`src/rtl/mac_params.sv`:
```
// Shared MAC TX parameters, the FCS-insert FSM state type and the CRC-32 / lane-packing helpers.
package mac_params;

  localparam int N_SYMBOLS   = 4;
  localparam int W_SYMBOL    = 8;
  localparam int W_CRC       = 32;
  localparam int W_FCS_BYTES = W_CRC / W_SYMBOL;
  localparam int W_LANE_CNT  = $clog2(N_SYMBOLS + 1);
  localparam int W_CAT_IDX   = $clog2(N_SYMBOLS + W_FCS_BYTES);

  localparam logic [W_CRC-1:0] CRC_RESET = 32'hFFFF_FFFF;
  localparam logic [W_CRC-1:0] CRC_POLY  = 32'hEDB8_8320;

  typedef enum logic [1:0] {
    S_DATA = 2'd0,
    S_LAST = 2'd1,
    S_TAIL = 2'd2
  } tx_fcs_state_t;

  // Reflected CRC-32 update over one byte, LSB first.
  function automatic logic [W_CRC-1:0] crc32_byte(input logic [W_CRC-1:0] crc,
                                                  input logic [W_SYMBOL-1:0] data);
    logic [W_CRC-1:0] c;
    c = crc ^ {{(W_CRC-W_SYMBOL){1'b0}}, data};
    for (int i = 0; i < W_SYMBOL; i++) begin
      if (c[0]) c = (c >> 1) ^ CRC_POLY;
      else      c = c >> 1;
    end
    return c;
  endfunction

  function automatic logic [W_LANE_CNT-1:0] lane_count(input logic [N_SYMBOLS-1:0] valid);
    logic [W_LANE_CNT-1:0] n;
    n = '0;
    for (int i = 0; i < N_SYMBOLS; i++) n = n + {{(W_LANE_CNT-1){1'b0}}, valid[i]};
    return n;
  endfunction

  function automatic logic [N_SYMBOLS-1:0] lane_mask(input logic [W_LANE_CNT-1:0] k);
    logic [N_SYMBOLS-1:0] m;
    for (int i = 0; i < N_SYMBOLS; i++) m[i] = (W_LANE_CNT'(i) < k);
    return m;
  endfunction

  // Index into {fcs bytes, data bytes}: data bytes sit at 0..N-1, FCS byte j at N+j.
  function automatic logic [W_CAT_IDX-1:0] pack_index(input int lane,
                                                      input logic [W_LANE_CNT-1:0] k,
                                                      input logic tail);
    int idx;
    if (tail)                  idx = lane + N_SYMBOLS + W_FCS_BYTES - int'(k);
    else if (lane < int'(k))   idx = lane;
    else                       idx = lane + N_SYMBOLS - int'(k);
    return W_CAT_IDX'(idx);
  endfunction

endpackage

```
`src/rtl/mac_crc32.sv`:
```
// Ethernet CRC-32 accumulator over a lane-packed byte beat; o_crc is the finished (inverted) FCS.
module mac_crc32
  import mac_params::*;
(
  input  logic                               i_clk,
  input  logic                               i_reset,
  input  logic                               i_clk_en,
  input  logic                               i_crc_clr,
  input  logic [N_SYMBOLS-1:0]               i_crc_en,
  input  logic [N_SYMBOLS-1:0][W_SYMBOL-1:0] i_data,
  output logic [W_CRC-1:0]                   o_crc
);

  logic [W_CRC-1:0] crc_r;
  logic [W_CRC-1:0] crc_next_s;

  // Fold the enabled lanes in wire order, lane 0 first.
  always_comb begin
    crc_next_s = crc_r;
    for (int lane = 0; lane < N_SYMBOLS; lane++) begin
      if (i_crc_en[lane]) crc_next_s = crc32_byte(crc_next_s, i_data[lane]);
      else                crc_next_s = crc_next_s;
    end
  end

  // CRC state register; clear wins over update.
  always_ff @(posedge i_clk) begin
    if (i_reset) begin
      crc_r <= CRC_RESET;
    end else if (i_clk_en) begin
      if (i_crc_clr) crc_r <= CRC_RESET;
      else           crc_r <= crc_next_s;
    end
  end

  assign o_crc = ~crc_r;

endmodule

```
`src/rtl/mac_tx_fcs_insert_chk.sv`:
```
// Protocol checker for accepted input beats of mac_tx_fcs_insert.
module mac_tx_fcs_insert_chk
  import mac_params::*;
(
  input logic                 i_clk,
  input logic                 i_reset,
  input logic                 i_accept,
  input logic [N_SYMBOLS-1:0] i_valid,
  input logic                 i_eof
);

  localparam logic [N_SYMBOLS-1:0] LANE0 = N_SYMBOLS'(1);

  // A mask is contiguous from lane 0 exactly when adding one clears every set bit.
  always @(posedge i_clk) begin
    if (!i_reset && i_accept) begin
      assert ((i_valid & (i_valid + LANE0)) == '0)
        else $fatal(1, "i_valid mask %b is not contiguous from lane 0", i_valid);
      assert (i_eof || (i_valid == '1))
        else $fatal(1, "non-last beat carries partial i_valid mask %b", i_valid);
    end
  end

endmodule

```
`src/rtl/mac_tx_fcs_insert.sv`:
```
// TX MAC stage appending the 32-bit FCS directly after the last data byte of each frame.
module mac_tx_fcs_insert
  import mac_params::*;
(
  input  logic                               i_clk,
  input  logic                               i_reset,
  input  logic                               i_clk_en,
  input  logic [N_SYMBOLS-1:0][W_SYMBOL-1:0] i_data,
  input  logic [N_SYMBOLS-1:0]               i_valid,
  input  logic                               i_eof,
  output logic                               o_ready,
  output logic [N_SYMBOLS-1:0][W_SYMBOL-1:0] o_data,
  output logic [N_SYMBOLS-1:0]               o_valid,
  output logic                               o_eof
);

  tx_fcs_state_t                                   state_r;
  logic [N_SYMBOLS-1:0][W_SYMBOL-1:0]              data_r;
  logic [N_SYMBOLS-1:0]                            valid_r;
  logic [W_LANE_CNT-1:0]                           k_r;
  logic [W_CRC-1:0]                                fcs_q;
  logic [W_CRC-1:0]                                crc_s;
  logic                                            accept_s;
  logic                                            crc_clr_s;
  logic [N_SYMBOLS-1:0]                            crc_en_s;
  logic [N_SYMBOLS+W_FCS_BYTES-1:0][W_SYMBOL-1:0]  cat_s;

  assign o_ready   = (state_r != S_LAST);
  assign accept_s  = i_clk_en & o_ready & (|i_valid);
  assign crc_en_s  = accept_s ? i_valid : '0;
  assign crc_clr_s = (state_r == S_LAST);

  mac_crc32 u_crc (
    .i_clk     (i_clk),
    .i_reset   (i_reset),
    .i_clk_en  (i_clk_en),
    .i_crc_clr (crc_clr_s),
    .i_crc_en  (crc_en_s),
    .i_data    (i_data),
    .o_crc     (crc_s)
  );

  mac_tx_fcs_insert_chk u_chk (
    .i_clk    (i_clk),
    .i_reset  (i_reset),
    .i_accept (accept_s),
    .i_valid  (i_valid),
    .i_eof    (i_eof)
  );

  // FSM plus input-beat register; the beat held in S_LAST is the frame's last data beat.
  always_ff @(posedge i_clk) begin
    if (i_reset) begin
      state_r <= S_DATA;
      data_r  <= '0;
      valid_r <= '0;
      k_r     <= '0;
      fcs_q   <= '0;
    end else if (i_clk_en) begin
      case (state_r)
        S_LAST: begin
          fcs_q   <= crc_s;
          state_r <= S_TAIL;
        end
        S_DATA, S_TAIL: begin
          if (accept_s) begin
            data_r  <= i_data;
            valid_r <= i_valid;
            k_r     <= lane_count(i_valid);
            state_r <= i_eof ? S_LAST : S_DATA;
          end else begin
            data_r  <= '0;
            valid_r <= '0;
            state_r <= S_DATA;
          end
        end
        default: state_r <= S_DATA;
      endcase
    end
  end

  // Output lane packing; in S_LAST the CRC register already covers the whole frame.
  always_comb begin
    cat_s   = {((state_r == S_TAIL) ? fcs_q : crc_s), data_r};
    o_data  = '0;
    o_valid = '0;
    o_eof   = 1'b0;
    case (state_r)
      S_DATA: begin
        o_data  = data_r;
        o_valid = valid_r;
        o_eof   = 1'b0;
      end
      S_LAST: begin
        for (int lane = 0; lane < N_SYMBOLS; lane++) begin
          o_data[lane] = cat_s[pack_index(lane, k_r, 1'b0)];
        end
        o_valid = '1;
        o_eof   = 1'b0;
      end
      S_TAIL: begin
        for (int lane = 0; lane < N_SYMBOLS; lane++) begin
          if (W_LANE_CNT'(lane) < k_r) o_data[lane] = cat_s[pack_index(lane, k_r, 1'b1)];
          else                         o_data[lane] = '0;
        end
        o_valid = lane_mask(k_r);
        o_eof   = 1'b1;
      end
      default: begin
        o_data  = '0;
        o_valid = '0;
        o_eof   = 1'b0;
      end
    endcase
  end

endmodule

```
`config.mk`:
```
export PLATFORM = asap7
export DESIGN_NAME = mac_tx_fcs_insert
export DESIGN_NICKNAME = d
export VERILOG_FILES = /design/src/rtl/mac_params.sv /design/src/rtl/mac_crc32.sv /design/src/rtl/mac_tx_fcs_insert_chk.sv /design/src/rtl/mac_tx_fcs_insert.sv
export SDC_FILE = /design/constraint.sdc
export NUM_CORES = 1
export LEC_CHECK = 0
export ABC_AREA = 1
export BUFFER_PORTS_ARGS = -buffer_cell BUFx2_ASAP7_75t_R
export CORE_UTILIZATION = 55
export CORNER = TC
export CTS_BUF_LIST = BUFx16f_ASAP7_75t_R
export DETAILED_ROUTE_END_ITERATION = 6
export HOLD_SLACK_MARGIN = 6.0
export PLACE_DENSITY = 0.74
export SLEW_MARGIN = 20
export SYNTH_ARGS = -nofsm -noshare
export SYNTH_HDL_FRONTEND = slang
export SYNTH_HIERARCHICAL = 1
export SYNTH_MINIMUM_KEEP_SIZE = 0
export SYNTH_SLANG_ARGS = --single-unit
```
`constraint.sdc`:
```
# times in ps, capacitances in fF
create_clock -name i_clk -period 2290 [get_ports i_clk]
set_input_delay 229 -clock i_clk [delete_from_list [all_inputs] [get_ports i_clk]]
set_output_delay 229 -clock i_clk [all_outputs]
set_load 5 [all_outputs]
```
# Yosys cells after proc, flatten, opt, wreduce, memory -nomap -nowiden
# Cells that the tools add are included.
totals:
  reg_bits: 105
  latchBits: 0
  ramBits: 0
  mem_bits_ro: 0
  inputBits: 40
  out_inout_bits: 38
  elab_cells: 186
  memories: 0
op_classes:
  add_sub_neg: 11
  mul: 0
  div_mod_pow: 0
  magnitude_cmp: 16
  eq_ne: 3
  shifts: 0
  mux: 102
  n_bitwise: 39
  reduce_logical: 6
op_table:
  columns: ["cell", "n"]
  rows:
  - ["two-way mux 32 bit", 67]
  - ["NOT 13 -> 14 bit", 32]
  - ["binary-select mux 8 bit (select 3 bit)", 8]
  - ["bitwise XOR 32 x 8 -> 32 bit", 4]
  - ["two-way mux 8 bit", 12]
  - ["one-hot mux 32 bit (3 select lines)", 1]
  - ["less-than comparator 3 x 4 -> 1 bit, second input constant", 8]
  - ["NOT 32 bit", 1]
  - ["two-way mux 3 bit", 8]
  - ["less-than comparator 1 x 3 -> 1 bit, first input constant", 4]
  - ["less-than comparator 2 x 3 -> 1 bit, first input constant", 4]
  - ["one-hot mux 4 bit (3 select lines)", 1]
  - ["subtractor 3 bit, first input constant", 4]
  - ["subtractor 1 x 3 -> 3 bit, first input constant", 2]
  - ["subtractor 2 x 3 -> 3 bit, first input constant", 2]
  - ["two-way mux 4 bit", 1]
  - ["one-hot mux 2 bit (2 select lines)", 1]
  - ["AND reduction 2 bit", 2]
  - ["OR reduction 4 bit", 1]
  - ["adder 2 x 1 -> 3 bit", 1]
  - ["adder 3 x 1 -> 3 bit", 1]
  - ["two-way mux 1 bit", 3]
  - ["AND reduction 3 bit", 1]
  - ["adder 1 x 1 -> 2 bit", 1]
  - ["other kinds (6)", 7]

# Logic depth before layout (Yosys ltp)
# Gate-level depths: netlist (run 1).
logic_depth:
  ltp_word: 102
  ltp_mapped: 31
  depth_no_buf: 29

# Modules after synthesis
# Netlist (run 1), hierarchy kept.
modules_own_cells:
  columns: ["module", "n_inst", "cells_each", "area_per_inst_um2", "seq_area_each_um2"]
  rows:
  - ["mac_crc32", 1, 1258, 141.878, 9.331]
  - ["mac_tx_fcs_insert", 1, 1033, 117.865, 21.287]

# Worst setup path before layout (run 1)
# OpenSTA, ideal clock, no wires.
synth_timing:
  path_type: "input to register"
  from: "input port i_clk_en"
  to: "register u_crc.crc_r[20]"
  arrival_time_ps: 893.6
  setup_slack_ps: 1375.1
  path_stages: 26
  path_buffers: 5
  cell_sequence: "BUFx2 AND3x1 BUFx2 INVx1 BUFx2 BUFx2 NAND2x1 AOI21x1 NOR2x1 BUFx2 XOR2x2 NOR2x1 OAI21x1 AOI21x1 OAI21x1 NAND2x1 INVx1 AOI21x1 OAI21x1 AOI21x1 INVx1 AOI21x1 OAI21x1 NAND3x1 AOI21x1 OAI21x1"
synth_between:
  elab_chain_len: 67
  word_cells_on_any_way: 78
synth_rtl:
  columns: ["element", "line_no", "text"]
  rows:
  - ["start, declared", "mac_tx_fcs_insert.sv:7", "input logic i_clk_en,"]
  - ["bitwise AND 1 bit * (2 in series)", "mac_tx_fcs_insert.sv:29", "assign accept_s = i_clk_en & o_ready & (|i_valid);"]
  - ["two-way mux 4 bit *", "mac_tx_fcs_insert.sv:30", "assign crc_en_s = accept_s ? i_valid : '0;"]
  - ["via crc_en_s[0]", "mac_tx_fcs_insert.sv:25", "logic [N_SYMBOLS-1:0] crc_en_s;"]
  - ["two-way mux 32 bit *", "mac_crc32.sv:21", "if (i_crc_en[lane]) crc_next_s = crc32_byte(crc_next_s, i_data[lane]);"]
  - ["bitwise XOR 32 x 8 -> 32 bit", "mac_params.sv:24", "c = crc ^ {{(W_CRC-W_SYMBOL){1'b0}}, data};"]
  - ["two-way mux 32 bit", "mac_params.sv:26", "if (c[0]) c = (c >> 1) ^ CRC_POLY;"]
  - ["two-way mux 32 bit", "mac_crc32.sv:21", null]
  - ["two-way mux 32 bit", "mac_params.sv:26", null]
  - ["[51 not listed]", null, null]
  - ["two-way mux 32 bit", "mac_crc32.sv:21", null]
  - ["NOT 13 -> 14 bit (no line)", null, null]
  - ["two-way mux 32 bit", "mac_params.sv:26", null]
  - ["two-way mux 32 bit", "mac_crc32.sv:21", null]
  - ["NOT 13 -> 14 bit (no line)", null, null]
  - ["two-way mux 32 bit", "mac_params.sv:26", null]
  - ["two-way mux 32 bit *", "mac_crc32.sv:21", null]
  - ["two-way mux 32 bit *", "mac_crc32.sv:31", "if (i_crc_clr) crc_r <= CRC_RESET;"]
  - ["end signal, assigned", "mac_crc32.sv:32", "else crc_r <= crc_next_s;"]
  - ["end, declared", "mac_crc32.sv:14", "logic [W_CRC-1:0] crc_r;"]
# The timed path passes the listed nets; every way through them passes the cells marked *. The select of a mux whose other input is x is not followed.
# A chain may end at the register's enable or synchronous reset.

# Worst setup path in the final report (run 1)
layout_timing:
  from: "register state_r[1]"
  to: "register u_crc.crc_r[25]"
layout_between:
  elab_chain_len: 65
  word_cells_on_any_way: 79
layout_rtl:
  columns: ["element", "line_no", "text"]
  rows:
  - ["start, declared", "mac_tx_fcs_insert.sv:17", "tx_fcs_state_t state_r;"]
  - ["start signal, assigned", "mac_tx_fcs_insert.sv:70", "state_r <= i_eof ? S_LAST : S_DATA;"]
  - ["!= test 2 x 1 -> 1 bit *", "mac_tx_fcs_insert.sv:28", "assign o_ready = (state_r != S_LAST);"]
  - ["bitwise AND 1 bit * (2 in series)", "mac_tx_fcs_insert.sv:29", null]
  - ["two-way mux 4 bit *", "mac_tx_fcs_insert.sv:30", null]
  - ["via crc_en_s[0]", "mac_tx_fcs_insert.sv:25", null]
  - ["two-way mux 32 bit *", "mac_crc32.sv:21", null]
  - ["bitwise XOR 32 x 8 -> 32 bit", "mac_params.sv:24", null]
  - ["two-way mux 32 bit", "mac_params.sv:26", null]
  - ["two-way mux 32 bit", "mac_crc32.sv:21", null]
  - ["[49 not listed]", null, null]
  - ["two-way mux 32 bit", "mac_params.sv:26", null]
  - ["two-way mux 32 bit", "mac_crc32.sv:21", null]
  - ["NOT 13 -> 14 bit (no line)", null, null]
  - ["two-way mux 32 bit", "mac_params.sv:26", null]
  - ["two-way mux 32 bit", "mac_crc32.sv:21", null]
  - ["two-way mux 32 bit", "mac_params.sv:26", null]
  - ["two-way mux 32 bit *", "mac_crc32.sv:21", null]
  - ["two-way mux 32 bit *", "mac_crc32.sv:31", null]
# Marks and branches as above.

==> impl_metrics.tcl, run 1 <==
set metrics [dict create \
    critPathSlowestCell "DFFHQNx1" \
    worstPathRequired_ps 2323 \
    gr-usage-m3_pct 33.6 \
    wl_per_cell_um 3.03 \
    timing.slew.headroom_pct 22.2 \
    synth_nets 2332 \
    drc_errors 0 \
    clk_path_buf_depth 2 \
    num-nets-final 2317 \
    gp_congestion 0.641 \
    root_buffer "BUFx16f" \
    cts_tree "done" \
    p_leak_nw 208 \
    worst_path_most_repeated_cell "OAI21x1" \
    drive_gt1_share_pct 24.5 \
    grt_pass1_wl_um 10800 \
    timing_hold_violations_final 0 \
    syn-cell-area_um2 260 \
    grt_max_degree 56 \
    startpoint_type "register" \
    std_cell_rows 80 \
    firstDrtPassIters 6 \
    grt_use_total_pct 15.5 \
    n_antenna_cell 0 \
    postCtsHoldBufs 0 \
    endpoint_kind "register" \
    synth_cell_type_count 40 \
    grt_most_used_layer "M2" \
    fin_skew_ps 5.71 \
    die_w_um 23.7 \
    max_cap_viol_count 0 \
    tns_ps 0 \
    arrival_ps 1166 \
    slew_viol_final 0 \
    vias 21100 \
    hold_class "reg2reg" \
    ys_ff_latch 105 \
    rsz0062_at_grt "no" \
    use_m4_pct 3.67 \
    grt_pass1_vias 18300 \
    ios 78 \
    worstPathMaxFanout 44 \
    via_per_inst 8.64 \
    tightestPinTransition_ps 249 \
    initial_core_util_pct 55.5 \
    fin_crit_ps 1132 \
    htreeDepth 3 \
    syn2layout_area_growth_pct 2.51 \
    period_share_pct 49.5 \
    ys.flop_type "DFFHQNx1" \
    critPathMaxStageDelay_ps 132 \
    clk_pin_slew_ps 19 \
    clock_sinks 105 \
    dieArea_um2 563 \
    cts_made_buffers 9 \
    synth_cells 2291 \
    routed_wl_um 7400 \
    async_flop_share_pct 0 \
    ys_warn_count 33 \
    postRouteAntennaNets 0 \
    setup_violations 0 \
    dp_hpwl_um 5820 \
    use_m2_pct 35.1 \
    crit_family "simple AND/OR/NAND/NOR gates" \
    synth.avg_cell_area_um2 0.113 \
    postCtsResizedCells 0 \
    io_buffers 77 \
    clock_latency_ps 53 \
    whs_ps 69.2 \
    status "finished, final reports clean" \
    power.density_mw_per_mm2 1830 \
    grt_overflow_total 0 \
    ir_drop_v 0.000754 \
    drt_iter0_drc 421 \
    critPathKind "reg2reg" \
    crit_buf_inv 6 \
    core_area_um2 468 \
    max_freq_mhz 883 \
    seq_area_frac_synth_pct 11.8 \
    postCtsSetupBuffers 0 \
    die_y_um 23.7 \
]
## layout by cell type, fill, tap and decap left out, types with 2 or more instances in the layout
cell type / count
OAI21x1: 309
XNOR2x2: 34
NOR3x1: 31
INVx1: 194
AO22x1: 2
AND2x2: 55
NAND2x2: 14
OR2x2: 3
XOR2x2: 167
BUFx3: 17
OA21x2: 89
DFFHQNx1: 104
AO21x1: 168
OA211x2: 37
INVx2: 10
INVx6: 2
OR3x1: 3
CKINVDCx8: 2
BUFx6f: 2
BUFx2: 77
INVx4: 2
INVx3: 5
XOR2x1: 7
NOR2x2: 18
BUFx16f: 11
AO221x1: 2
NAND2x1: 252
NAND3x1: 50
AOI22x1: 48
NOR2x1: 223
OA22x2: 9
AOI21x1: 291
AND3x1: 33
## Yosys cell counts (3+ instances only)
cell / number / area [um2]
NAND2x1: 252 / 22.0
AND3x1: 33 / 2.89
OR2x2: 3 / 0.262
OA211x2: 37 / 4.32
XOR2x2: 167 / 26.8
OR3x1: 3 / 0.262
BUFx2: 80 / 5.83
NOR2x1: 223 / 19.5
NAND3x1: 50 / 8.02
AOI22x1: 48 / 7.00
XOR2x1: 7 / 1.22
NAND2x2: 14 / 2.04
INVx3: 5 / 0.365
BUFx4f: 7 / 0.816
NOR3x1: 31 / 4.97
XNOR2x2: 34 / 5.45
INVx2: 7 / 0.408
AOI21x1: 291 / 33.9
NOR2x2: 18 / 2.62
INVx1: 196 / 8.57
DFFHQNx1: 105 / 30.6
OA21x2: 89 / 9.08
BUFx3: 26 / 2.27
OA22x2: 9 / 1.31
AO21x1: 168 / 14.7
BUFx6f: 8 / 1.17
AND2x2: 55 / 4.81
OAI21x1: 309 / 36.0
## area by class of cell
type / instances / area (um2)
Multi-Input combinational cell: 1851 / 209
Sequential cell: 105 / 30.6
Timing Repair Buffer: 98 / 8.03
Tap cell: 160 / 4.67
Clock inverter: 7 / 1.60
Clock buffer: 9 / 2.89
Fill cell: 2526 / 201
Inverter: 211 / 9.65
## through the flow
step                cell area [um2]  power (W)  utilization, %  instances  setup WS (ps)
detailed placement              261   0.000428            55.8       2421           1192
global route                    266   0.000501            56.9       2441           1127
global placement                261   0.000425            55.8       2421           1211
floorplan                       260   0.000390               -       2291           1375
CTS                             265   0.000483            56.7       2437           1190
finish                          266   0.000488            56.9       2441           1158
## per-layer routing
metal,part of all wire [%],routed length (um),vias up
M2,34,2490,11700
M1,-,-,7680
M4,13,927,138
M3,52,3810,1574
M6,0.027,2,0
M7,0,0,-
M5,2.2,164,2
## sequential cells by signal, indices dropped and copies added (netlist names)
signal,cells
fcs_q,32
state_r,2
u_crc/crc_r,32
cat_s,32
k_r,3
valid_r,4
## power by group
part           leakage, nW  switching, W  internal [W]  total (W)
Combinational          178      0.000201      0.000160   0.000361
Sequential            23.5     0.0000104     0.0000606  0.0000710
Clock                 5.70     0.0000262     0.0000294  0.0000557
## kinds of logic (layout without fill, tap and decap cells)
logic type               after synthesis  after routing  share of synthesized area [%]
AND/OR/NAND/NOR                      683            683                           26.0
adder cells (fa/ha/maj)                1              1                         0.0786
AO/OA/AOI/OAI                        958            958                           41.3
XOR/XNOR                             209            209                           12.9
buffers and inverters                335            325                           7.84
flip-flops                           105            105                           11.8
## worst paths after layout
kind                                       from         endpoint  slack (ps)  cells past startpoint
worst max-delay path                 state_r[1]  u_crc/crc_r[25]        1158                     29
worst min-delay path            u_crc/crc_r[30]        fcs_q[30]          69                      1
worst max register to register       state_r[1]  u_crc/crc_r[25]        1158                     29
worst min register to register  u_crc/crc_r[30]        fcs_q[30]          69                      1
Power figures use the tool's default switching activity.
==> inputs of run 2 (changes only) <==
Settings changed: ABC_AREA 1 to 0, PLACE_DENSITY 0.74 to 0.78.
Clock period 2290 ps to 1031 ps, I/O delays scaled along.
==> impl_metrics.tcl, run 2 <==
set metrics [dict create \
    status "finished, final reports clean" \
    seq_area_frac_synth_pct 15.4 \
    tightestPinTransition_ps 253 \
    grt_pass1_wl_um 8220 \
    clk_path_buf_depth 2 \
    synth_cell_type_count 44 \
    drt_iter0_drc 502 \
    critPathKind "reg2reg" \
    initial_core_util_pct 55.6 \
    n_antenna_cell 0 \
    worstReg2RegStart "state_r[0]" \
    grt_pass1_vias 13900 \
    ys_warn_count 33 \
    synth_most_common_cell "AO21x1" \
    gp_congestion 0.650 \
    grt_overflow_total 0 \
    synth_nets 1713 \
    max_freq_mhz 1070 \
    worstPathMaxFanout 64 \
    slew_viol_final 0 \
    arrival_ps 965 \
    clock_sinks 105 \
    r2r_slack_ps 98 \
    rsz0062_at_grt "no" \
    postCtsResizedCells 0 \
    via_per_inst 9.15 \
    synth_common_cells "224 x AO21x1, 194 x XNOR2x2, 112 x OA211x2" \
    syn2layout_area_growth_pct 3.24 \
    grt_max_degree 73 \
    root_buffer "BUFx16f" \
    ys.flop_type "DFFHQNx1" \
    ios 78 \
    die_y_um 21.0 \
    ys_ff_latch 105 \
    ir_drop_v 0.00212 \
    num-nets-final 1695 \
    timing.slew.headroom_pct 21.0 \
    critPathMaxStageDelay_ps 81 \
    cts_made_buffers 9 \
    syn-cell-area_um2 199 \
    synth_cells 1672 \
    timing_hold_violations_final 0 \
    hold_end "u_crc/crc_r[22]" \
    dp_hpwl_um 4340 \
    core_area_um2 358 \
    die_w_um 21.0 \
    hold_class "reg2reg" \
    drive_gt1_share_pct 42.0 \
    vias 16500 \
    critPathSlowestCell "BUFx3" \
    final_cell_mix "224 x AO21x1, 194 x XNOR2x2, 112 x OA211x2" \
    hold_start "u_crc/crc_r[22]" \
    routed_wl_um 5690 \
    startpoint_type "register" \
    wl_per_cell_um 3.16 \
    cp_cell_sequence "INVx2 -> NAND2x2 -> AND3x1 -> BUFx3 -> AND4x1 -> OR5x1 -> XNOR2x2 -> AND4x1 -> OR5x1 -> XNOR2x1 -> AND3x1 -> OR4x1 -> OR3x2 -> XOR2x2 -> XNOR2x2 -> AO21x1 -> AO22x1 -> NAND2x1" \
    p_leak_nw 179 \
    mostFrequentLayoutCell "AO21x1" \
    worstPathRequired_ps 1063 \
    firstDrtPassIters 4 \
    io_buffers 77 \
    fin_crit_ps 933 \
    crit_buf_inv 2 \
    power.density_mw_per_mm2 7000 \
    async_flop_share_pct 0 \
    postCtsSetupBuffers 0 \
    htreeDepth 3 \
    hold_depth 1 \
    postRouteAntennaNets 0 \
    setup_violations 0 \
    crit_start "state_r[0]" \
    drc_errors 0 \
    synth.avg_cell_area_um2 0.119 \
    clk_pin_slew_ps 16 \
    max_cap_viol_count 0 \
    whs_ps 75.2 \
    clock_latency_ps 52 \
    reg2reg_depth 18 \
    postCtsHoldBufs 0 \
    cts_tree "done" \
    period_share_pct 90.5 \
    r2r_end "u_crc/crc_r[29]" \
    dieArea_um2 442 \
    synth_top_area_share_pct 15.6 \
    fin_skew_ps 4.87 \
    endpoint_kind "register" \
    synthTopCellsByArea "XNOR2x2 16%, DFFHQNx1 15%, AO21x1 9.8%" \
    std_cell_rows 70 \
    yosys.area.top_type "XNOR2x2" \
    tns_ps 0 \
    grt_use_total_pct 15.2 \
    crit_family "simple AND/OR/NAND/NOR gates" \
]
-- run 2: changes by cell type after synthesis, moves of 111 or more --
cell,change
AOI21x1,-273
NAND2x1,-162
NOR2x1,-160
OAI21x1,-289
XNOR2x2,+160
XOR2x2,-111
-- run 2: layer usage --
metal	vias up	GRT usage (%)	wire length [um]
M5	7	3.05	178
M1	5860	-	-
M2	8843	34.5	1840
M7	-	0.206	9
M6	2	0.0144	3
M3	1577	31.7	2800
M4	175	3.93	855
-- run 2: area by class of cell --
type                            instances  area (um2)
Fill cell                            1874         153
Clock buffer                            9        2.89
Tap cell                              140        4.08
Timing Repair Buffer                   97        7.83
Multi-Input combinational cell       1337         154
Sequential cell                       105        30.6
Clock inverter                          7        1.72
Inverter                              104        4.67
-- run 2: cell families (layout without fill, tap and decap cells) --
group                      Yosys count  count (layout)  synth area share (%)
xor gates and xnor gates           274             274                  22.2
buffers and inverters              230             217                  7.40
AOI/OAI and AO/OA                  577             577                  32.5
DFF                                105             105                  15.4
and+or+nand+nor                    485             485                  22.4
adders and majority gates            1               1                 0.102
-- run 2: metrics by stage --
| stage | setup slack (ps) | instance area (um2) | total power, W | utilization, % | cells |
|---|---|---|---|---|---|
| floorplan | 251 | 199 | 0.00120 | - | 1672 |
| global placement | 142 | 200 | 0.00129 | 55.8 | 1775 |
| detailed placement | 130 | 200 | 0.00130 | 55.9 | 1777 |
| CTS | 124 | 205 | 0.00143 | 57.2 | 1793 |
| global route | 93.3 | 206 | 0.00147 | 57.4 | 1799 |
| finish | 98.0 | 206 | 0.00144 | 57.4 | 1799 |
-- run 2: how the worst max path moves through the flow --
stage,depth (start not counted),slack [ps],endpoint
after CTS,18,124,u_crc/crc_r[29]
after global routing,18,93,u_crc/crc_r[29]
after detailed placement,18,130,u_crc/crc_r[26]
final,18,98,u_crc/crc_r[29]
after global placement,18,142,u_crc/crc_r[26]
after floorplan,20,251,u_crc/crc_r[22]
-- run 2: where the power goes --
part	switching (W)	leakage (nW)	internal, W
logic	0.000491	150	0.000643
clock network	0.0000587	5.88	0.0000663
registers	0.0000337	23.3	0.000146
total	0.000583	179	0.000855
==> inputs of run 3 (changes only) <==
Settings changed: PLACE_DENSITY 0.78 to 0.75.
Clock period 1031 ps to 920 ps, I/O delays scaled along.
==> impl_metrics.tcl, run 3 (synthesis gave the netlist of run 2 again) <==
set metrics [dict create \
    arrival_ps 851 \
    grt_max_degree 73 \
    routed_wl_um 5700 \
    postCtsHoldBufs 0 \
    cts_made_buffers 9 \
    mostFrequentLayoutCell "AO21x1" \
    status "finished, final reports clean" \
    rsz0062_at_grt "no" \
    cts_tree "done" \
    drt_iter0_drc 574 \
    firstDrtPassIters 6 \
    fin_crit_ps 817 \
    final_cell_mix "224 x AO21x1, 194 x XNOR2x2, 112 x OA211x2" \
    critPathKind "reg2reg" \
    clk_pin_slew_ps 14 \
    hold_depth 2 \
    dp_hpwl_um 4360 \
    die_w_um 21.0 \
    max_cap_viol_count 0 \
    initial_core_util_pct 55.6 \
    tns_ps 0 \
    timing.slew.headroom_pct 20.7 \
    crit_start "state_r[0]" \
    ir_drop_v 0.00272 \
    r2r_slack_ps 103 \
    postRouteAntennaNets 0 \
    post-route-util_pct 57.2 \
    core_area_um2 358 \
    drive_gt1_share_pct 41.9 \
    timing_hold_violations_final 0 \
    grt_use_total_pct 15.2 \
    grt_pass1_vias 13600 \
    reg2reg_depth 20 \
    drc_errors 0 \
    die_y_um 21.0 \
    gp_congestion 0.634 \
    postCtsResizedCells 0 \
    clock_sinks 105 \
    slew_viol_final 0 \
    worstPathMaxFanout 64 \
    period_share_pct 88.9 \
    hold_class "in2reg" \
    postCtsSetupBuffers 0 \
    n_antenna_cell 0 \
    clk_path_buf_depth 2 \
    std_cell_rows 70 \
    endpoint_kind "register" \
    num-nets-final 1693 \
    via_per_inst 9.10 \
    wl_per_cell_um 3.17 \
    ios 78 \
    max_freq_mhz 1220 \
    dieArea_um2 442 \
    tightestPinTransition_ps 254 \
    startpoint_type "register" \
    vias 16300 \
    root_buffer "BUFx16f" \
    r2r_end "u_crc/crc_r[22]" \
    setup_violations 0 \
    worstPathRequired_ps 954 \
    htreeDepth 3 \
    clock_latency_ps 51 \
    worstReg2RegStart "state_r[0]" \
    grt_pass1_wl_um 8150 \
    fin_skew_ps 4.24 \
    syn2layout_area_growth_pct 2.84 \
    io_buffers 77 \
    power.density_mw_per_mm2 7860 \
    p_leak_nw 177 \
    num-fill-cells 1893 \
    cp-endpoint "u_crc/crc_r[22]" \
    grt_overflow_total 0 \
]
## run 3: cell count changes in the layout (fill, tap and decap cells not counted), sizes merged
| cell | before | now |
|---|---|---|
| BUF | 106 | 104 |
| CKINVDC | 4 | 3 |
| INV | 107 | 108 |
## run 3: worst min-delay path by stage
stage                     slack (ps)             from         endpoint
final                             75          i_reset       state_r[1]
after global placement            76  u_crc/crc_r[22]  u_crc/crc_r[22]
after detailed placement          78  u_crc/crc_r[22]  u_crc/crc_r[22]
after CTS                         72          i_reset       state_r[1]
after floorplan                   63  u_crc/crc_r[22]  u_crc/crc_r[22]
after global routing              74          i_reset       state_r[1]
## run 3: area by class of cell
cell class | count | area, um2 | area share, %
clock buffers | 9 | 2.89 | 1.41
clock inverters | 7 | 1.39 | 0.676
inverters | 104 | 4.67 | 2.28
multi-input cells | 1337 | 154 | 75.1
flip-flops and latches | 105 | 30.6 | 15.0
well taps | 140 | 4.08 | 1.99
repair buffers | 95 | 7.36 | 3.59
## run 3: through the flow
step	std cells	hold slack, ps	setup slack (ps)	total power (W)	area, um2
detailed placement	1781	77.6	109	0.00146	201
floorplan	1672	62.5	151	0.00134	199
finish	1797	74.9	103	0.00161	205
global placement	1779	76.1	117	0.00146	200
global route	1797	73.8	91.1	0.00165	205
CTS	1797	72.3	123	0.00160	205
## run 3: worst max-delay path: stages, from the launching register on
cell	delay, ps
DFFHQNx1	57
INVx2	17
NAND2x2	23
AND3x1	31
BUFx6f	36
NOR2x1	41
AO211x2	43
NAND2x1	22
OR4x1	51
OA211x2	44
OA31x2	37
XNOR2x1	40
XOR2x2	52
NOR3x1	17
OR5x1	73
XNOR2x1	40
XOR2x2	45
XOR2x2	33
XNOR2x1	21
OA211x2	33
AOI21x1	13
## run 3: where the power goes
part | leakage, nW | switching [W] | internal [W]
combinational | 148 | 0.000552 | 0.000721
sequential | 23.3 | 0.0000391 | 0.000164
clock | 5.52 | 0.0000610 | 0.0000722
total | 177 | 0.000652 | 0.000957
## run 3: per-layer routing
| metal | wire length, um | global-route usage (%) | up-vias |
|---|---|---|---|
| M7 | 9 | 0.219 | - |
| M6 | 0 | 0 | 2 |
| M5 | 191 | 3.71 | 2 |
| M4 | 752 | 3.66 | 154 |
| M3 | 2830 | 31.7 | 1360 |
| M2 | 1920 | 34.5 | 8970 |
| M1 | - | - | 5856 |
